This run uses the IHP SG13G2 PDK with a modified .lib file. The gates' delay, capacitance and power values were changed, so the results differ from those of the original IHP SG13G2. The other PDK files (.lef, .gds, wire RC) are unchanged.

--- src/rtl/gcd_pkg.sv ---
// Shared types and default sizes for the subtraction-based GCD engine.
package gcd_pkg;

    typedef enum logic [1:0] {
        IDLE = 2'd0,
        RUN  = 2'd1,
        DONE = 2'd2
    } state_t;

    localparam int GCD_WIDTH = 4;
    localparam int GCD_CNT_W = 8;

endpackage

--- src/rtl/gcd_sub_cmp.sv ---
// Compare/subtract unit: zero tests, equality, magnitude and both differences.
// Latency: purely combinational. Backpressure: none.
module gcd_sub_cmp #(
    parameter int WIDTH = 4
) (
    input  logic [WIDTH-1:0] reg_a,
    input  logic [WIDTH-1:0] reg_b,
    output logic             a_zero,
    output logic             b_zero,
    output logic             eq,
    output logic             a_gt_b,
    output logic [WIDTH-1:0] diff_ab,
    output logic [WIDTH-1:0] diff_ba
);

    assign a_zero  = (reg_a == '0);
    assign b_zero  = (reg_b == '0);
    assign eq      = (reg_a == reg_b);
    assign a_gt_b  = (reg_a > reg_b);
    // Only the difference selected by a_gt_b is ever used, so neither underflows in practice.
    assign diff_ab = reg_a - reg_b;
    assign diff_ba = reg_b - reg_a;

endmodule

--- src/rtl/gcd_ctrl_datapath.sv ---
// GCD engine: operand registers plus IDLE/RUN/DONE controller; optional GCD_ITER_CNT_EN iteration counter.
// Latency: done pulses N+2 cycles after the start-sampling cycle (N = subtractions).
// Backpressure: start is only sampled in IDLE; requests during RUN/DONE are dropped.
module gcd_ctrl_datapath
    import gcd_pkg::*;
#(
    parameter int WIDTH = GCD_WIDTH
`ifdef GCD_ITER_CNT_EN
    , parameter int CNT_W = GCD_CNT_W
`endif
) (
    input  logic             clk,
    input  logic             reset,
    input  logic             start,
    input  logic [WIDTH-1:0] a_in,
    input  logic [WIDTH-1:0] b_in,
    output logic             busy,
    output logic             done,
    output logic [WIDTH-1:0] gcd_out,
    output logic             ld_res
`ifdef GCD_ITER_CNT_EN
    , output logic [CNT_W-1:0] iter_cnt
`endif
);

    state_t           state;
    state_t           next_state;
    logic [WIDTH-1:0] reg_a;
    logic [WIDTH-1:0] reg_b;
    logic [WIDTH-1:0] next_a;
    logic [WIDTH-1:0] next_b;
    logic [WIDTH-1:0] result;
    logic             sub_en;
    logic             a_zero;
    logic             b_zero;
    logic             eq;
    logic             a_gt_b;
    logic [WIDTH-1:0] diff_ab;
    logic [WIDTH-1:0] diff_ba;

    gcd_sub_cmp #(.WIDTH(WIDTH)) u_sub_cmp (
        .reg_a   (reg_a),
        .reg_b   (reg_b),
        .a_zero  (a_zero),
        .b_zero  (b_zero),
        .eq      (eq),
        .a_gt_b  (a_gt_b),
        .diff_ab (diff_ab),
        .diff_ba (diff_ba)
    );

    always_comb begin
        next_state = state;
        next_a     = reg_a;
        next_b     = reg_b;
        result     = '0;
        sub_en     = 1'b0;
        case (state)
            IDLE: begin
                if (start) begin
                    next_a     = a_in;
                    next_b     = b_in;
                    next_state = RUN;
                end
            end
            RUN: begin
                // Zero checks first so gcd(0,x) and gcd(x,0) terminate without looping.
                if (a_zero) begin
                    result     = reg_b;
                    next_state = DONE;
                end else if (b_zero || eq) begin
                    result     = reg_a;
                    next_state = DONE;
                end else if (a_gt_b) begin
                    next_a = diff_ab;
                    sub_en = 1'b1;
                end else begin
                    next_b = diff_ba;
                    sub_en = 1'b1;
                end
            end
            DONE:    next_state = IDLE;
            default: next_state = IDLE;
        endcase
    end

    // Outputs are registered from next_state so they line up with the state they describe.
    always_ff @(posedge clk) begin
        if (reset) begin
            state   <= IDLE;
            reg_a   <= '0;
            reg_b   <= '0;
            busy    <= 1'b0;
            done    <= 1'b0;
            gcd_out <= '0;
        end else begin
            state <= next_state;
            reg_a <= next_a;
            reg_b <= next_b;
            busy  <= (next_state != IDLE);
            done  <= (next_state == DONE);
            if (state == RUN && next_state == DONE) begin
                gcd_out <= result;
            end
        end
    end

    assign ld_res = done;

`ifdef GCD_ITER_CNT_EN
    always_ff @(posedge clk) begin
        if (reset) begin
            iter_cnt <= '0;
        end else if (state == IDLE && start) begin
            iter_cnt <= '0;
        end else if (sub_en && iter_cnt != {CNT_W{1'b1}}) begin
            iter_cnt <= iter_cnt + 1'b1;
        end
    end
`endif

endmodule

--- config.mk ---
export PLATFORM = ihp-sg13g2
export DESIGN_NAME = gcd_ctrl_datapath
export DESIGN_NICKNAME = d
export VERILOG_FILES = /design/src/rtl/gcd_pkg.sv /design/src/rtl/gcd_sub_cmp.sv /design/src/rtl/gcd_ctrl_datapath.sv
export SDC_FILE = /design/constraint.sdc
export NUM_CORES = 1
export LEC_CHECK = 0
export BUFFER_PORTS_ARGS = -buffer_cell sg13g2_buf_1
export CAP_MARGIN = 15
export CORE_AREA = 20 20 83 86
export CTS_CLUSTER_DIAMETER = 80
export DETAILED_ROUTE_END_ITERATION = 7
export DIE_AREA = 0 0 103 106
export LIB_FILES = /design/modified/sg13g2_stdcell_typ_1p20V_25C.lib
export PLACE_DENSITY = 0.65
export SKIP_LAST_GASP = 1
export SLEW_MARGIN = 15
export SYNTH_ARGS = -nofsm -noshare
export SYNTH_HDL_FRONTEND = slang
export SYNTH_SLANG_ARGS = --single-unit
--- constraint.sdc ---
create_clock -name clk -period 3.06 [get_ports clk]
set_clock_uncertainty 0.05 [all_clocks]
set_input_delay 0.153 -clock clk [delete_from_list [all_inputs] [get_ports clk]]
set_output_delay 0.153 -clock clk [all_outputs]
set_load 0.01 [all_outputs]
--- ihp-sg13g2_excerpts/config.mk ---
# Excerpt of ihp-sg13g2/config.mk
# A value set with ?= is a default, which the design's own settings replace.
export DONT_USE_CELLS += \
sg13g2_lgcp_1 \
sg13g2_sighold \
sg13g2_slgcp_1 \
sg13g2_dfrbp_2
export IO_PLACER_V ?= Metal2
export IO_PLACER_H ?= Metal3
export CORE_MARGIN ?= 17.5
export PLACE_DENSITY ?= 0.65
export MIN_ROUTING_LAYER    ?= Metal2
export MAX_ROUTING_LAYER    ?= Metal5
--- ihp-sg13g2_excerpts/tech.lef ---
# Excerpt of ihp-sg13g2/lef/sg13g2_tech.lef
LAYER Metal1
  TYPE ROUTING ;
  DIRECTION HORIZONTAL ;
  PITCH 0.42 ;
  WIDTH 0.16 ;
END Metal1
LAYER Metal2
  TYPE ROUTING ;
  DIRECTION VERTICAL ;
  PITCH 0.48 ;
  WIDTH 0.20 ;
END Metal2
LAYER Metal3
  TYPE ROUTING ;
  DIRECTION HORIZONTAL ;
  PITCH 0.42 ;
  WIDTH 0.20 ;
END Metal3
LAYER Metal4
  TYPE ROUTING ;
  DIRECTION VERTICAL ;
  PITCH 0.48 ;
  WIDTH 0.20 ;
END Metal4
LAYER Metal5
  TYPE ROUTING ;
  DIRECTION HORIZONTAL ;
  PITCH 0.42 ;
  WIDTH 0.20 ;
END Metal5
# Excerpt of ihp-sg13g2/lef/sg13g2_stdcell.lef
SITE CoreSite
  CLASS CORE ;
  SIZE 0.48 BY 3.78 ;
END CoreSite
--- ihp-sg13g2_excerpts/setRC.tcl ---
# Excerpt of ihp-sg13g2/setRC.tcl
# Resistance in kohm and capacitance in pF, per um of wire. Final timing uses extracted values instead.
set_layer_rc -layer Metal2 -resistance 2.53519E-03 -capacitance 1.69121E-04
set_layer_rc -layer Metal3 -resistance 1.54329E-03 -capacitance 1.82832E-04
set_layer_rc -layer Metal4 -resistance 6.31424E-04 -capacitance 1.66454E-04
set_layer_rc -layer Metal5 -resistance 6.84051E-04 -capacitance 8.57431E-05
set_wire_rc -signal -resistance 2.07259E-03 -capacitance 1.73072E-04
set_wire_rc -clock -resistance 2.48603E-03 -capacitance 1.44812E-04
--- ihp-sg13g2_excerpts/modified/cells.lib ---
/* modified .lib (not the original values) */
/* Excerpt of the modified library that the flow read. Cells: for some kinds of gate, the type with
   the most total area after synthesis of the first run. Some cells of the worst setup path after
   layout of the first run are included. Some of that path's arcs have their delay table, with only
   the index points near the path's slews and loads. Of an arc's conditions, only those that set its
   delay on the path are kept. The other tables are samples, cut to their first index points.
   Everything else is left out. */
/* /design/modified/sg13g2_stdcell_typ_1p20V_25C.lib (modified) */
library (sg13g2_stdcell_typ_1p20V_25C) {
  delay_model : table_lookup;
  capacitive_load_unit (1,pf);
  leakage_power_unit : "1pW";
  time_unit : "1ns";
  voltage_unit : "1V";
  nom_voltage : 1.2;
  power_lut_template (POWER_7x7ds1) {
    variable_1 : input_transition_time;
    variable_2 : total_output_net_capacitance;
  }
  lu_table_template (TIMING_DELAY_7x7ds1) {
    variable_1 : input_net_transition;
    variable_2 : total_output_net_capacitance;
  }
  power_lut_template (passive_POWER_7x1ds1) {
    variable_1 : input_transition_time;
  }
  cell (sg13g2_a21oi_1) {
    area : 9.072;
    cell_leakage_power : 188.887;
    pin (Y) {
      direction : "output";
      function : "!((A1*A2)+B1)";
      max_capacitance : 0.3;
      timing () {
        related_pin : "A1";
        timing_sense : negative_unate;
        timing_type : combinational;
        cell_rise (TIMING_DELAY_7x7ds1) {
          index_1 ("0.0186, 0.0966");
          index_2 ("0.001, 0.0234");
          values ( \
            "0.0379973, 0.144749", \
            "0.0588447, 0.171041" \
          );
        }
      }
    }
    pin (A1) {
      direction : "input";
      capacitance : 0.00415921;
    }
    pin (A2) {
      direction : "input";
      capacitance : 0.0042083;
    }
    pin (B1) {
      direction : "input";
      capacitance : 0.00397204;
    }
  }
  cell (sg13g2_and2_1) {
    area : 9.072;
    cell_leakage_power : 217.424;
    pin (X) {
      direction : "output";
      function : "(A*B)";
      max_capacitance : 0.3;
      timing () {
        related_pin : "A";
        timing_sense : positive_unate;
        timing_type : combinational;
        cell_rise (TIMING_DELAY_7x7ds1) {
          index_1 ("0.0186, 0.0966, 0.174");
          index_2 ("0.001, 0.0234");
          values ( \
            "0.0543639, 0.110767", \
            "0.0807595, 0.137961", \
            "0.098081, 0.15596" \
          );
        }
      }
    }
    pin (A) {
      direction : "input";
      capacitance : 0.00269511;
    }
    pin (B) {
      direction : "input";
      capacitance : 0.00268829;
    }
  }
  cell (sg13g2_buf_1) {
    area : 7.2576;
    cell_leakage_power : 118.039;
    pin (X) {
      direction : "output";
      function : "A";
      max_capacitance : 0.3;
      timing () {
        related_pin : "A";
        timing_sense : positive_unate;
        timing_type : combinational;
        cell_rise (TIMING_DELAY_7x7ds1) {
          index_1 ("0.0186, 0.0966");
          index_2 ("0.001, 0.0234, 0.039");
          values ( \
            "0.057653, 0.133765, 0.184314", \
            "0.0962502, 0.173104, 0.223735" \
          );
        }
      }
    }
    pin (A) {
      direction : "input";
      capacitance : 0.00210495;
    }
  }
  cell (sg13g2_dfrbpq_1) {
    area : 48.9888;
    cell_leakage_power : 464.57;
    pin (Q) {
      direction : "output";
      function : "IQ";
      max_capacitance : 0.3;
      timing () {
        related_pin : "CLK";
        timing_sense : non_unate;
        timing_type : rising_edge;
        cell_rise (TIMING_DELAY_7x7ds1) {
          index_1 ("0.0186, 0.0966");
          index_2 ("0.001, 0.0234, 0.039, 0.0648");
          values ( \
            "0.181322, 0.257005, 0.307252, 0.390621", \
            "0.224904, 0.301254, 0.351635, 0.434589" \
          );
        }
      }
    }
    pin (CLK) {
      direction : "input";
      capacitance : 0.0025758;
      internal_power () {
        rise_power (passive_POWER_7x1ds1) {
          index_1 ("0.0186, 0.0966");
          values ( \
            "0.00905838, 0.00874161" \
          );
        }
      }
    }
    pin (D) {
      direction : "input";
      capacitance : 0.00132025;
    }
    pin (RESET_B) {
      direction : "input";
      capacitance : 0.00473059;
    }
    ff (IQ,IQN) {
      clear : "RESET_B'";
      clocked_on : "CLK";
      next_state : "D";
    }
  }
  cell (sg13g2_inv_1) {
    area : 5.4432;
    cell_leakage_power : 69.3035;
    pin (Y) {
      direction : "output";
      function : "!(A)";
      max_capacitance : 0.3;
      timing () {
        related_pin : "A";
        timing_sense : negative_unate;
        timing_type : combinational;
        cell_rise (TIMING_DELAY_7x7ds1) {
          index_1 ("0.0186, 0.0966, 0.174");
          index_2 ("0.001, 0.0234");
          values ( \
            "0.0168631, 0.0696155", \
            "0.0326634, 0.104451", \
            "0.0405566, 0.132045" \
          );
        }
      }
    }
    pin (A) {
      direction : "input";
      capacitance : 0.00312552;
    }
  }
  cell (sg13g2_mux2_1) {
    area : 18.144;
    cell_leakage_power : 477.898;
    pin (X) {
      direction : "output";
      function : "(!S*A0)+(S*A1)";
      max_capacitance : 0.3;
      timing () {
        related_pin : "S";
        timing_sense : negative_unate;
        timing_type : combinational;
        when : "(A0 * !A1)";
        cell_rise (TIMING_DELAY_7x7ds1) {
          index_1 ("0.0966, 0.174, 0.3294");
          index_2 ("0.001, 0.0234");
          values ( \
            "0.123556, 0.181113", \
            "0.140746, 0.198281", \
            "0.165143, 0.222732" \
          );
        }
      }
      internal_power () {
        related_pin : "S";
        rise_power (POWER_7x7ds1) {
          index_1 ("0.0186, 0.0966");
          index_2 ("0.001, 0.0234, 0.039");
          values ( \
            "0.00971214, 0.0101194, 0.0101488", \
            "0.00961441, 0.010001, 0.0100635" \
          );
        }
      }
    }
    pin (A0) {
      direction : "input";
      capacitance : 0.00266933;
    }
    pin (A1) {
      direction : "input";
      capacitance : 0.00276923;
    }
    pin (S) {
      direction : "input";
      capacitance : 0.0048483;
    }
  }
  cell (sg13g2_nand2b_1) {
    area : 9.072;
    cell_leakage_power : 140.194;
    pin (Y) {
      direction : "output";
      function : "!(!A_N*B)";
      max_capacitance : 0.3;
      timing () {
        related_pin : "A_N";
        timing_sense : positive_unate;
        timing_type : combinational;
        cell_rise (TIMING_DELAY_7x7ds1) {
          index_1 ("0.0186, 0.0966");
          index_2 ("0.001, 0.0234, 0.039");
          values ( \
            "0.0593825, 0.134022, 0.183636", \
            "0.0974029, 0.172693, 0.22252" \
          );
        }
      }
    }
    pin (A_N) {
      direction : "input";
      capacitance : 0.00206281;
    }
    pin (B) {
      direction : "input";
      capacitance : 0.00278334;
    }
  }
  cell (sg13g2_nor2b_1) {
    area : 9.072;
    cell_leakage_power : 204.505;
    pin (Y) {
      direction : "output";
      function : "!(A+!B_N)";
      max_capacitance : 0.3;
      internal_power () {
        related_pin : "B_N";
        rise_power (POWER_7x7ds1) {
          index_1 ("0.0186, 0.0966, 0.174");
          index_2 ("0.001, 0.0234");
          values ( \
            "0.00371096, 0.00385322", \
            "0.00362623, 0.00380831", \
            "0.00359786, 0.00376511" \
          );
        }
      }
    }
    pin (A) {
      direction : "input";
      capacitance : 0.00342047;
    }
    pin (B_N) {
      direction : "input";
      capacitance : 0.00265114;
    }
  }
  cell (sg13g2_nor3_2) {
    area : 16.3296;
    pin (Y) {
      direction : "output";
      function : "!(A+B+C)";
      max_capacitance : 0.6;
      timing () {
        related_pin : "B";
        timing_sense : negative_unate;
        timing_type : combinational;
        cell_rise (TIMING_DELAY_7x7ds1) {
          index_1 ("0.0186, 0.0966, 0.174");
          index_2 ("0.001, 0.0468");
          values ( \
            "0.0504641, 0.210128", \
            "0.06961, 0.232821", \
            "0.0809679, 0.253246" \
          );
        }
      }
    }
    pin (A) {
      direction : "input";
      capacitance : 0.00673884;
    }
    pin (B) {
      direction : "input";
      capacitance : 0.00672961;
    }
    pin (C) {
      direction : "input";
      capacitance : 0.00651906;
    }
  }
  cell (sg13g2_nor4_2) {
    area : 21.7728;
    pin (Y) {
      direction : "output";
      function : "!(A+B+C+D)";
      max_capacitance : 0.6;
      timing () {
        related_pin : "D";
        timing_sense : negative_unate;
        timing_type : combinational;
        cell_fall (TIMING_DELAY_7x7ds1) {
          index_1 ("0.174, 0.3294");
          index_2 ("0.001, 0.0468, 0.078");
          values ( \
            "0.0465133, 0.123272, 0.157246", \
            "0.0580482, 0.164218, 0.207624" \
          );
        }
      }
    }
    pin (A) {
      direction : "input";
      capacitance : 0.00673789;
    }
    pin (B) {
      direction : "input";
      capacitance : 0.00668908;
    }
    pin (C) {
      direction : "input";
      capacitance : 0.00663631;
    }
    pin (D) {
      direction : "input";
      capacitance : 0.00647474;
    }
  }
  cell (sg13g2_o21ai_1) {
    area : 9.072;
    cell_leakage_power : 148.169;
    pin (Y) {
      direction : "output";
      function : "!((A1+A2)*B1)";
      max_capacitance : 0.3;
      timing () {
        related_pin : "A1";
        timing_sense : negative_unate;
        timing_type : combinational;
        cell_rise (TIMING_DELAY_7x7ds1) {
          index_1 ("0.0186, 0.0966, 0.174");
          index_2 ("0.001, 0.0234");
          values ( \
            "0.0474575, 0.158775", \
            "0.0676973, 0.181783", \
            "0.0808576, 0.201473" \
          );
        }
      }
    }
    pin (A1) {
      direction : "input";
      capacitance : 0.0043493;
    }
    pin (A2) {
      direction : "input";
      capacitance : 0.00430937;
    }
    pin (B1) {
      direction : "input";
      capacitance : 0.00414042;
    }
  }
  cell (sg13g2_or2_1) {
    area : 9.072;
    cell_leakage_power : 173.491;
    pin (X) {
      direction : "output";
      function : "(A+B)";
      max_capacitance : 0.3;
      timing () {
        related_pin : "A";
        timing_sense : positive_unate;
        timing_type : combinational;
        cell_rise (TIMING_DELAY_7x7ds1) {
          index_1 ("0.0186, 0.0966, 0.174");
          index_2 ("0.001, 0.0234, 0.039");
          values ( \
            "0.037202, 0.0807451, 0.109411", \
            "0.0617301, 0.105618, 0.134319", \
            "0.077548, 0.12201, 0.150684" \
          );
        }
      }
    }
    pin (A) {
      direction : "input";
      capacitance : 0.00259219;
    }
    pin (B) {
      direction : "input";
      capacitance : 0.00241198;
    }
  }
  cell (sg13g2_tiehi) {
    area : 7.2576;
    cell_leakage_power : 55.1628;
    pin (L_HI) {
      direction : "output";
      function : "1";
    }
  }
  cell (sg13g2_xor2_1) {
    area : 14.5152;
    cell_leakage_power : 282.77;
    pin (X) {
      direction : "output";
      function : "(A^B)";
      max_capacitance : 0.3;
      timing () {
        related_pin : "A";
        timing_sense : positive_unate;
        timing_type : combinational;
        when : "!B";
        cell_rise (TIMING_DELAY_7x7ds1) {
          index_1 ("0.0966, 0.174, 0.3294, 0.6408");
          index_2 ("0.001, 0.0234");
          values ( \
            "0.0978318, 0.217646", \
            "0.120251, 0.239496", \
            "0.153301, 0.271891", \
            "0.200535, 0.320667" \
          );
        }
      }
    }
    pin (A) {
      direction : "input";
      capacitance : 0.00557291;
    }
    pin (B) {
      direction : "input";
      capacitance : 0.00498154;
    }
  }
}
Results with the modified .lib:
# The excerpt's cells in the synthesized netlist of the first run

Instances and area:

| cell             | number | total area (um^2) |
|---|---|---|
| dfrbpq_1         | 15     | 734.8 |
| mux2_1           | 11     | 199.6 |
| nor2b_1          | 13     | 117.9 |
| xor2_1           | 6      | 87.1 |
| o21ai_1          | 7      | 63.5 |
| a21oi_1          | 6      | 54.4 |
| and2_1           | 6      | 54.4 |
| nand2b_1         | 5      | 45.4 |
| nor4_2           | 2      | 43.5 |
| buf_1            | 4      | 29.0 |
| inv_1            | 4      | 21.8 |
| nor3_2           | 1      | 16.3 |
| or2_1            | 1      | 9.1 |
| tiehi            | 1      | 7.3 |
| other types (11) | 40     | 368.2 |
| all cells        | 122    | 1852.4 |

# Worst setup path after layout of the first run, arc by arc

Loads are pin plus wire capacitance. Wire resistance can move a delay away from a plain table lookup.

Kind: reg-to-reg
Clock arrival at the launching flip-flop: 0.2117 ns

Arc by arc:

| cell     | timing arc | edge in and out | wire delay to the input (ns) | input slew (ns) | load (pF) | arc delay (ns) | output arrival (ns) |
|---|---|---|---|---|---|---|---|
| dfrbpq_1 | CLK -> Q   | rise -> rise    | 0.0000                       | 0.0573          | 0.0387    | 0.3277         | 0.5394 |
| xor2_1   | A -> X     | rise -> rise    | 0.0011                       | 0.1879          | 0.0231    | 0.2407         | 0.7812 |
| nor4_2   | D -> Y     | rise -> fall    | 0.0002                       | 0.1978          | 0.0194    | 0.0807         | 0.8621 |
| nor3_2   | B -> Y     | fall -> rise    | 0.0003                       | 0.0561          | 0.0139    | 0.1052         | 0.9676 |
| nand2b_1 | A_N -> Y   | rise -> rise    | 0.0002                       | 0.0958          | 0.0104    | 0.1286         | 1.0963 |
| nand3b_1 | B -> Y     | rise -> fall    | 0.0001                       | 0.0795          | 0.0257    | 0.2646         | 1.3610 |
| mux2_1   | S -> X     | fall -> rise    | 0.0005                       | 0.2626          | 0.0034    | 0.1609         | 1.5223 |

Arrival: 1.5224 ns
Required time: 3.0927 ns
Setup slack: 1.5704 ns

Results with the modified .lib:
==> results of run 1 <==
[worst max-delay path by stage]
stage                            endpoint  cells after the start  slack [ns]
floorplan           reg_a[1]$_SDFFE_PP0P_                      6        1.85
global placement    reg_b[0]$_SDFFE_PP0P_                      6        1.61
detailed placement  reg_b[1]$_SDFFE_PP0P_                      6        1.58
CTS                 reg_b[1]$_SDFFE_PP0P_                      6        1.54
global route        reg_b[0]$_SDFFE_PP0P_                      6        1.46
finish              reg_b[1]$_SDFFE_PP0P_                      6        1.57
[cells by family (layout without fill, tap and decap cells)]
group,count (synthesis),in the layout,synth area share
xor+xnor,8,8,0.0627
flops,15,15,0.397
simple gates,58,58,0.287
compound gates,19,19,0.102
buf+inv,10,30,0.0402
other cells,1,15,0.00392
mux,11,11,0.108
[per-layer routing]
metal	track usage	wire, um	vias up
Metal5	0	0	-
Metal4	0	155	0
Metal2	0.126	1810	371
Metal1	-	-	476
Metal3	0.0655	1340	16
[flip-flops by register name, summed over array words and instances (netlist names)]
register,cells
gcd_out,4
reg_a,4
reg_b,4
state,2
busy,1
[critical path: cells and delay by family (launching register included)]
| family | cells | cell delay, ns |
|---|---|---|
| flip-flops | 1 | 0.33 |
| multiplexers | 1 | 0.16 |
| XOR/XNOR | 1 | 0.24 |
| AND/OR/NAND/NOR | 4 | 0.58 |
[power groups by stage]
stage / clock [mW] / combinational, mW / sequential [mW]
after floorplan: 0 / 0.145 / 0.265
after global placement: 0 / 0.172 / 0.268
after detailed placement: 0 / 0.173 / 0.269
after CTS: 0.0807 / 0.174 / 0.265
after global routing: 0.0878 / 0.191 / 0.267
final: 0.0766 / 0.174 / 0.265
[stage by stage]
| step | setup WS [ns] | instance area, um2 | util | hold slack (ns) |
|---|---|---|---|---|
| CTS | 1.54 | 2100 | 0.557 | 0.133 |
| global route | 1.46 | 2100 | 0.557 | 0.125 |
| detailed placement | 1.58 | 2050 | 0.542 | 0.262 |
| floorplan | 1.85 | 1950 | - | 0.231 |
| finish | 1.57 | 2100 | 0.557 | 0.149 |
| global placement | 1.61 | 2050 | 0.542 | 0.259 |
[cell type report]
cell class / count / area [um2] / area share
repair buffers: 20 / 145 / 0.0691
multi-input cells: 96 / 1040 / 0.493
inverters: 4 / 21.8 / 0.0104
clock buffers: 6 / 54.4 / 0.0259
flip-flops and latches: 15 / 735 / 0.350
tie cells: 15 / 109 / 0.0518
[cell usage in the layout (no fill, tap or decap), types with 5 or more instances in the layout]
master and n:
and2_1 6, buf_2 6, nand2b_1 5, nor2_1 14
dfrbpq_1 15, tiehi 15, nor2b_1 13, mux2_1 11
buf_1 20, o21ai_1 7, nand2_1 6, nor3_1 7
xor2_1 6, a21oi_1 6
==> results.yml, run 1 <==
run_status:
  outcome: "finished, final reports clean"
grt:
  maximum_number_of_pins_on_one_net_before_global_route_repair: 9
  number_of_global_route_vias_before_repair: 874
  grt_first_pass_wirelength_um: 5360
  gr-total-overflow: 0
  grt_use_total: 0.0455
  antenna_found_initial: 0
cells_and_area:
  share_of_cells_above_drive_strength_1: 0.0577
  area_growth_syn_to_layout_pct: 13.4
  antenna-diode-count: 0
  filler_cell_count: 232
  final_net_count: 168
  stdcell_count: 156
routing:
  detail-route-antenna-nets: 0
  route.final.wire_length_um: 3310
  drc_errors: 0
  routed_wire_length_per_instance_um: 21.2
  vias_per_cell: 5.53
  drt_first_iter_violations: 79
  vias: 863
  drt_pass1_iterations: 4
timing:
  achievable-frequency_mhz: 671
  setup-tns-final_ns: 0
  number_of_max_fanout_violations_in_the_final_report: 0
  post-route-period-util: 0.487
  setup_repair_after_global_routing_missed_its_margin: "false"
  worst_slew_margin_rel: 0.880
  slew_violations: 0
  tightest_slew_ns: 0.301
  timing.final.setup_violations: 0
  final-hold-violation-count: 0
  final.min_clock_period_ns: 1.49
place:
  gp_congestion: 0.503
  dp_hpwl_um: 2640
  post-place-cells: 150
  buffer_ports.inserted: 17
floorplanning:
  placeableCoreArea_um2: 3770
  die_width_um: 103
  full_die_area_um2: 10900
  tap_cells: 0
  standard_cell_row_count: 16
  dieHeight_um: 106
  initial_core_util: 0.491
  io-pin-count: 18
power:
  cellInternalPower_mw: 0.359
  pwr-share-comb: 0.337
  share_clk_of_total_power: 0.148
  pd_cells_nw_per_um2: 245
  seq_power_share: 0.514
  post-layout-total-power_mw: 0.516
  total_switching_power_mw: 0.156
  power.static_leakage_nw: 113
  switching_share: 0.303
  max-vdd-ir-drop_uv: 1340
yosys:
  synth-seq-area-share: 0.397
  syn-mean-instance-area_um2: 15.2
  ys_ff_latch: 15
  synth_cell_types: 25
  synthesis.instances: 122
  postSynth.topFlopCell: "dfrbpq_1"
  ys_top_cells_by_count: "15 x dfrbpq_1, 14 x nor2_1, 13 x nor2b_1, 11 x mux2_1"
  post-synth-top-count-cell: "dfrbpq_1"
  netlist_area_um2: 1850
  post_synth_main_area_contributors: "dfrbpq_1 40%, mux2_1 11%, nor2b_1 6.4%"
  post-synth-top-area-cell: "dfrbpq_1"
  synth_top_cell_area_share: 0.397
  ys_warn_count: 1
worst_setup_path:
  critical-path-max-stage-delay_ns: 0.33
  crit_type: "flip-flop to flip-flop"
  worstPathArrival_ns: 1.52
  launch_point_of_the_worst_path: "reg_a[2]$_SDFFE_PP0P_"
  timing.critical_path.fanout_max: 6
  crit_path_cell_chain: "xor2_1 > nor4_2 > nor3_2 > nand2b_1 > nand3b_1 > mux2_1"
  cp.required_ns: 3.09
  timing.rr.end: "reg_b[1]$_SDFFE_PP0P_"
  r2r_start: "reg_a[2]$_SDFFE_PP0P_"
  crit_path_start_kind: "flip-flop"
  cpMaxStageDelayCell: "dfrbpq_1"
  worst_r2r_path_depth: 6
  endpoint_kind: "flip-flop"
  worst-r2r-setup-slack_ns: 1.57
clock_tree:
  clk_sink_count: 15
  ctsLongestPathBuffers: 2
  clock_tree.htree_level_count: 2
  worst_skew_pair.late_latency_ns: 0.21
  path_clk_slew_ns: 0.06
  tritoncts: "built"
  cts-buffers-inserted: 5
  clock_tree.root_cell: "buf_2"
  cts.repair_timing.setup_buffer_count: 0
  cts_repair_resize_count: 0
  cts.hold.buffers_added: 0
worst_hold_path:
  holdPathEnd: "reg_a[3]$_SDFFE_PP0P_"
  min_path_type: "input port to flip-flop"
  whs_path_depth: 4
  worst_hold_startpoint: "a_in[3]"
run:
  drv.max_cap_violation_count: 0
Power figures use the tool's default switching activity.
==> inputs of run 2 (changes only) <==
Settings changed: PLACE_DENSITY 0.65 to 0.68.
Clock period 3.06 ns to 1.31 ns, I/O delays scaled along.
Results with the modified .lib:
==> results.yml, run 2 (synthesized netlist as in run 1, its figures left out) <==
run_status:
  outcome: "finished, final reports clean"
worst_setup_path:
  crit_type: "flip-flop to flip-flop"
  worstPathArrival_ns: 1.28
  crit_path_start_kind: "flip-flop"
  path_buf_inv: 1
  critical-path-max-stage-delay_ns: 0.28
  cp.required_ns: 1.35
  endpoint_kind: "flip-flop"
  critical-path-top-delay-family: "compound AO/OA/AOI/OAI gates"
  timing.critical_path.fanout_max: 4
  crit_path_cell_chain: "buf_2 > nor2b_1 > a221oi_1 > o21ai_1 > o21ai_1 > mux2_1"
  cpMaxStageDelayCell: "dfrbpq_1"
  cp_common_cell: "o21ai_1"
  worst-r2r-setup-slack_ns: 0.07
routing:
  detail-route-antenna-nets: 0
  route.final.wire_length_um: 3710
  route.metal4.wl_um: 101
  wl_metal2_um: 2160
  drc_errors: 0
  drt_pass1_iterations: 4
  drt_first_iter_violations: 51
  vias_per_cell: 5.29
  routed_wire_length_per_instance_um: 20.9
  wl_metal3_um: 1450
  vias: 937
cells_and_area:
  seqCellArea_um2: 744
  final_net_count: 189
  filler_cell_count: 218
  reg.largest.list: "gcd_out (4), reg_a (4), reg_b (4)"
  most_common_cell_after_layout_fill_and_taps_aside: "buf_1"
  share_of_cells_above_drive_strength_1: 0.119
  multiInputGateArea_um2: 1060
  top_library_cells_by_usage_in_the_layout_fill_and_taps_aside: "37 x buf_1, 15 x tiehi, 13 x nor2_1, 13 x nor2b_1, 11 x mux2_1"
  post-route-cell-area_um2: 2300
  antenna-diode-count: 0
  area_growth_syn_to_layout_pct: 23.9
grt:
  maximum_number_of_pins_on_one_net_before_global_route_repair: 9
  gr-total-overflow: 0
  number_of_global_route_vias_before_repair: 985
  grt_use_total: 0.0517
  antenna_found_initial: 0
  grt_first_pass_wirelength_um: 6060
floorplanning:
  dieHeight_um: 106
  full_die_area_um2: 10900
  die_width_um: 103
  placeableCoreArea_um2: 3770
  io-pin-count: 18
  standard_cell_row_count: 16
  tap_cells: 0
  initial_core_util: 0.491
power:
  pd_cells_nw_per_um2: 559
  max-vdd-ir-drop_uv: 6860
  power.static_leakage_nw: 104
worst_hold_path:
  min_path_type: "input port to flip-flop"
timing:
  post-route-period-util: 0.948
  final-hold-violation-count: 0
  setup-tns-final_ns: 0
  slew_violations: 0
  worst_slack_ns: 0.0684
  final.min_clock_period_ns: 1.24
  number_of_max_fanout_violations_in_the_final_report: 0
  final.hold.worst_slack_ns: 0.0497
  tightest_slew_ns: 0.229
  timing.final.setup_violations: 0
  worst_slew_margin_rel: 0.909
  achievable-frequency_mhz: 805
place:
  gp_congestion: 0.511
  dp_hpwl_um: 3030
  preCtsSetupSlack_ns: 0.00213
  buffer_ports.inserted: 17
  placed_cell_area_um2: 2190
clock_tree:
  worst_skew_pair.late_latency_ns: 0.22
  tritoncts: "built"
  cts-buffers-inserted: 5
  ctsLongestPathBuffers: 2
  clk_sink_count: 15
  path_clk_slew_ns: 0.06
  clock_tree.root_cell: "buf_2"
  clock_tree.htree_level_count: 2
  cts.hold.buffers_added: 0
run:
  drv.max_cap_violation_count: 0
## run 2: cell count changes in the layout (fill, tap and decap cells not counted), sizes merged
cell,before,now
buf,26,47
## run 2: power breakdown
| part | internal, mW | switching (mW) | total, mW |
|---|---|---|---|
| logic | 0.230 | 0.261 | 0.490 |
| clock network | 0.0806 | 0.103 | 0.183 |
| registers | 0.575 | 0.0337 | 0.609 |
| total | 0.886 | 0.397 | 1.28 |
## run 2: through the flow
step                total power [mW]  utilization  instances
finish                          1.28        0.608        177
global route                    1.36        0.608        177
CTS                             1.28        0.602        177
detailed placement              1.08        0.581        170
global placement                1.06        0.581        170
floorplan                      0.958            -        136
## run 2: layout make-up
class / instances / area share
clock buffers: 6 / 0.0237
flip-flops and latches: 15 / 0.324
repair buffers: 41 / 0.135
multi-input cells: 96 / 0.460
inverters: 4 / 0.00949
tie cells: 15 / 0.0474
## run 2: worst paths after layout
path                            cells after the start                     from                 endpoint
worst max-delay path                                6    reg_a[2]$_SDFFE_PP0P_    reg_a[3]$_SDFFE_PP0P_
worst min-delay path                                3                    start          busy$_SDFF_PP0_
worst max register to register                      6    reg_a[2]$_SDFFE_PP0P_    reg_a[3]$_SDFFE_PP0P_
worst min register to register                      2  gcd_out[1]$_SDFFE_PP0P_  gcd_out[1]$_SDFFE_PP0P_
## run 2: worst register-to-register path, stage delays in order, from the launching register on
cell and delay, ns:
dfrbpq_1 0.28, buf_2 0.15, nor2b_1 0.06, a221oi_1 0.13, o21ai_1 0.07, o21ai_1 0.20, mux2_1 0.17
## run 2: layer usage
layer | global-route usage | vias up | part of all wire
Metal5 | 0 | - | 0
Metal4 | 0 | 0 | 0.027
Metal3 | 0.0737 | 21 | 0.39
Metal2 | 0.144 | 399 | 0.58
Metal1 | - | 517 | -
## run 2: what timing repair did
action,CTS,global route
setup buffers,1,0
hold endpoints to repair,0,0
gates resized for setup,1,9
pin swaps,1,3
setup endpoints to repair,8,12
==> inputs of run 3 (changes only) <==
Settings changed: PLACE_DENSITY 0.68 to 0.69.
Clock period 1.31 ns to 1.6 ns, I/O delays scaled along.
Results with the modified .lib:
==> results.yml, run 3 (synthesized netlist as in run 1, its figures left out) <==
timing:
  setup-tns-final_ns: 0
  setup_repair_after_global_routing_missed_its_margin: "false"
  slew_violations: 0
  final-hold-violation-count: 0
  achievable-frequency_mhz: 684
  worst_slew_margin_rel: 0.885
  tightest_slew_ns: 0.287
  final.hold.worst_slack_ns: 0.0546
  post-route-period-util: 0.913
  timing.final.setup_violations: 0
  number_of_max_fanout_violations_in_the_final_report: 0
  final.min_clock_period_ns: 1.46
grt:
  grt_first_pass_wirelength_um: 5460
  antenna_found_initial: 0
  number_of_global_route_vias_before_repair: 918
  gr-total-overflow: 0
  grt_use_total: 0.0466
  maximum_number_of_pins_on_one_net_before_global_route_repair: 9
clock_tree:
  cts-buffers-inserted: 5
  cts.repair_timing.setup_buffer_count: 0
  worst_skew_pair.late_latency_ns: 0.22
  clock_tree.htree_level_count: 2
  cts_repair_resize_count: 0
  cts.hold.buffers_added: 0
  clk_sink_count: 15
  tritoncts: "built"
  ctsLongestPathBuffers: 2
  path_clk_slew_ns: 0.05
  clock_tree.root_cell: "buf_2"
power:
  post-layout-total-power_mw: 0.992
  pd_cells_nw_per_um2: 464
  power.static_leakage_nw: 110
  max-vdd-ir-drop_uv: 8610
routing:
  drt_first_iter_violations: 41
  vias_per_cell: 5.66
  drc_errors: 0
  drt_pass1_iterations: 4
  route.final.wire_length_um: 3350
  routed_wire_length_per_instance_um: 20.8
  detail-route-antenna-nets: 0
  vias: 912
floorplanning:
  initial_core_util: 0.491
  tap_cells: 0
  standard_cell_row_count: 16
  io-pin-count: 18
  placeableCoreArea_um2: 3770
  full_die_area_um2: 10900
  dieHeight_um: 106
  die_width_um: 103
cells_and_area:
  stdcell_count: 161
  area_growth_syn_to_layout_pct: 15.4
  share_of_cells_above_drive_strength_1: 0.0559
  most_common_cell_after_layout_fill_and_taps_aside: "buf_1"
  final_net_count: 173
  reg.largest.list: "gcd_out (4), reg_a (4), reg_b (4)"
  top_library_cells_by_usage_in_the_layout_fill_and_taps_aside: "25 x buf_1, 15 x dfrbpq_1, 15 x tiehi"
  antenna-diode-count: 0
worst_setup_path:
  crit_path_start_kind: "flip-flop"
  timing.critical_path.fanout_max: 6
  cp.required_ns: 1.64
  worstPathArrival_ns: 1.50
  endpoint_kind: "flip-flop"
  crit_type: "flip-flop to flip-flop"
place:
  buffer_ports.inserted: 17
  gp_congestion: 0.509
  dp_hpwl_um: 2690
  post-place-cells: 155
run:
  drv.max_cap_violation_count: 0
run_status:
  outcome: "finished, final reports clean"
worst_hold_path:
  min_path_type: "input port to flip-flop"
-- run 3: cell types whose count changed in the layout (fill, tap and decap cells not counted) --
| cell | delta |
|---|---|
| nor2_2 | -1 |
| dfrbpq_1 | +5 |
| dfrbpq_2 | -5 |
| nand2b_2 | -1 |
| nor2_1 | +1 |
| buf_4 | -1 |
| nand2b_1 | +1 |
| nor4_2 | -1 |
| nor4_1 | +1 |
| buf_1 | -12 |
| buf_2 | -3 |
-- run 3: through the flow --
step | cell area (um2) | util | setup slack [ns]
floorplan | 1950 | - | 0.394
global placement | 2080 | 0.552 | 0.175
detailed placement | 2080 | 0.552 | 0.175
CTS | 2140 | 0.566 | 0.146
global route | 2140 | 0.566 | 0.0666
finish | 2140 | 0.566 | 0.139
-- run 3: cell type report --
cell class	instances	area [um2]
clock buffer	6	54.4
timing repair buffer	25	181
tie	15	109
sequential	15	735
inverter	4	21.8
multi-input combinational	96	1040
fill	227	1640
-- run 3: final timing paths --
check | slack [ns] | cells past startpoint | startpoint | to
setup / recovery | 0.14 | 6 | reg_a[2]$_SDFFE_PP0P_ | reg_b[2]$_SDFFE_PP0P_
setup reg to reg | 0.14 | 6 | reg_a[2]$_SDFFE_PP0P_ | reg_b[2]$_SDFFE_PP0P_
hold / removal | 0.05 | 3 | start | busy$_SDFF_PP0_
hold reg to reg | 0.28 | 2 | gcd_out[0]$_SDFFE_PP0P_ | gcd_out[0]$_SDFFE_PP0P_
-- run 3: critical path, stage by stage (launching register included) --
cell and delay (ns):
dfrbpq_1 0.31, xor2_1 0.24, nor4_2 0.08, nor3_2 0.11, nand2b_1 0.12, nand3b_1 0.26, mux2_1 0.16
-- run 3: routing by layer --
metal,global-route usage,up-vias,wire [um]
Metal1,-,488,-
Metal2,0.129,385,1810
Metal3,0.0671,39,1410
Metal4,0,0,128
Metal5,0,-,0
-- run 3: power breakdown --
part	switching, mW	internal [mW]
logic	0.186	0.158
registers	0.0328	0.468
clock network	0.0815	0.0659
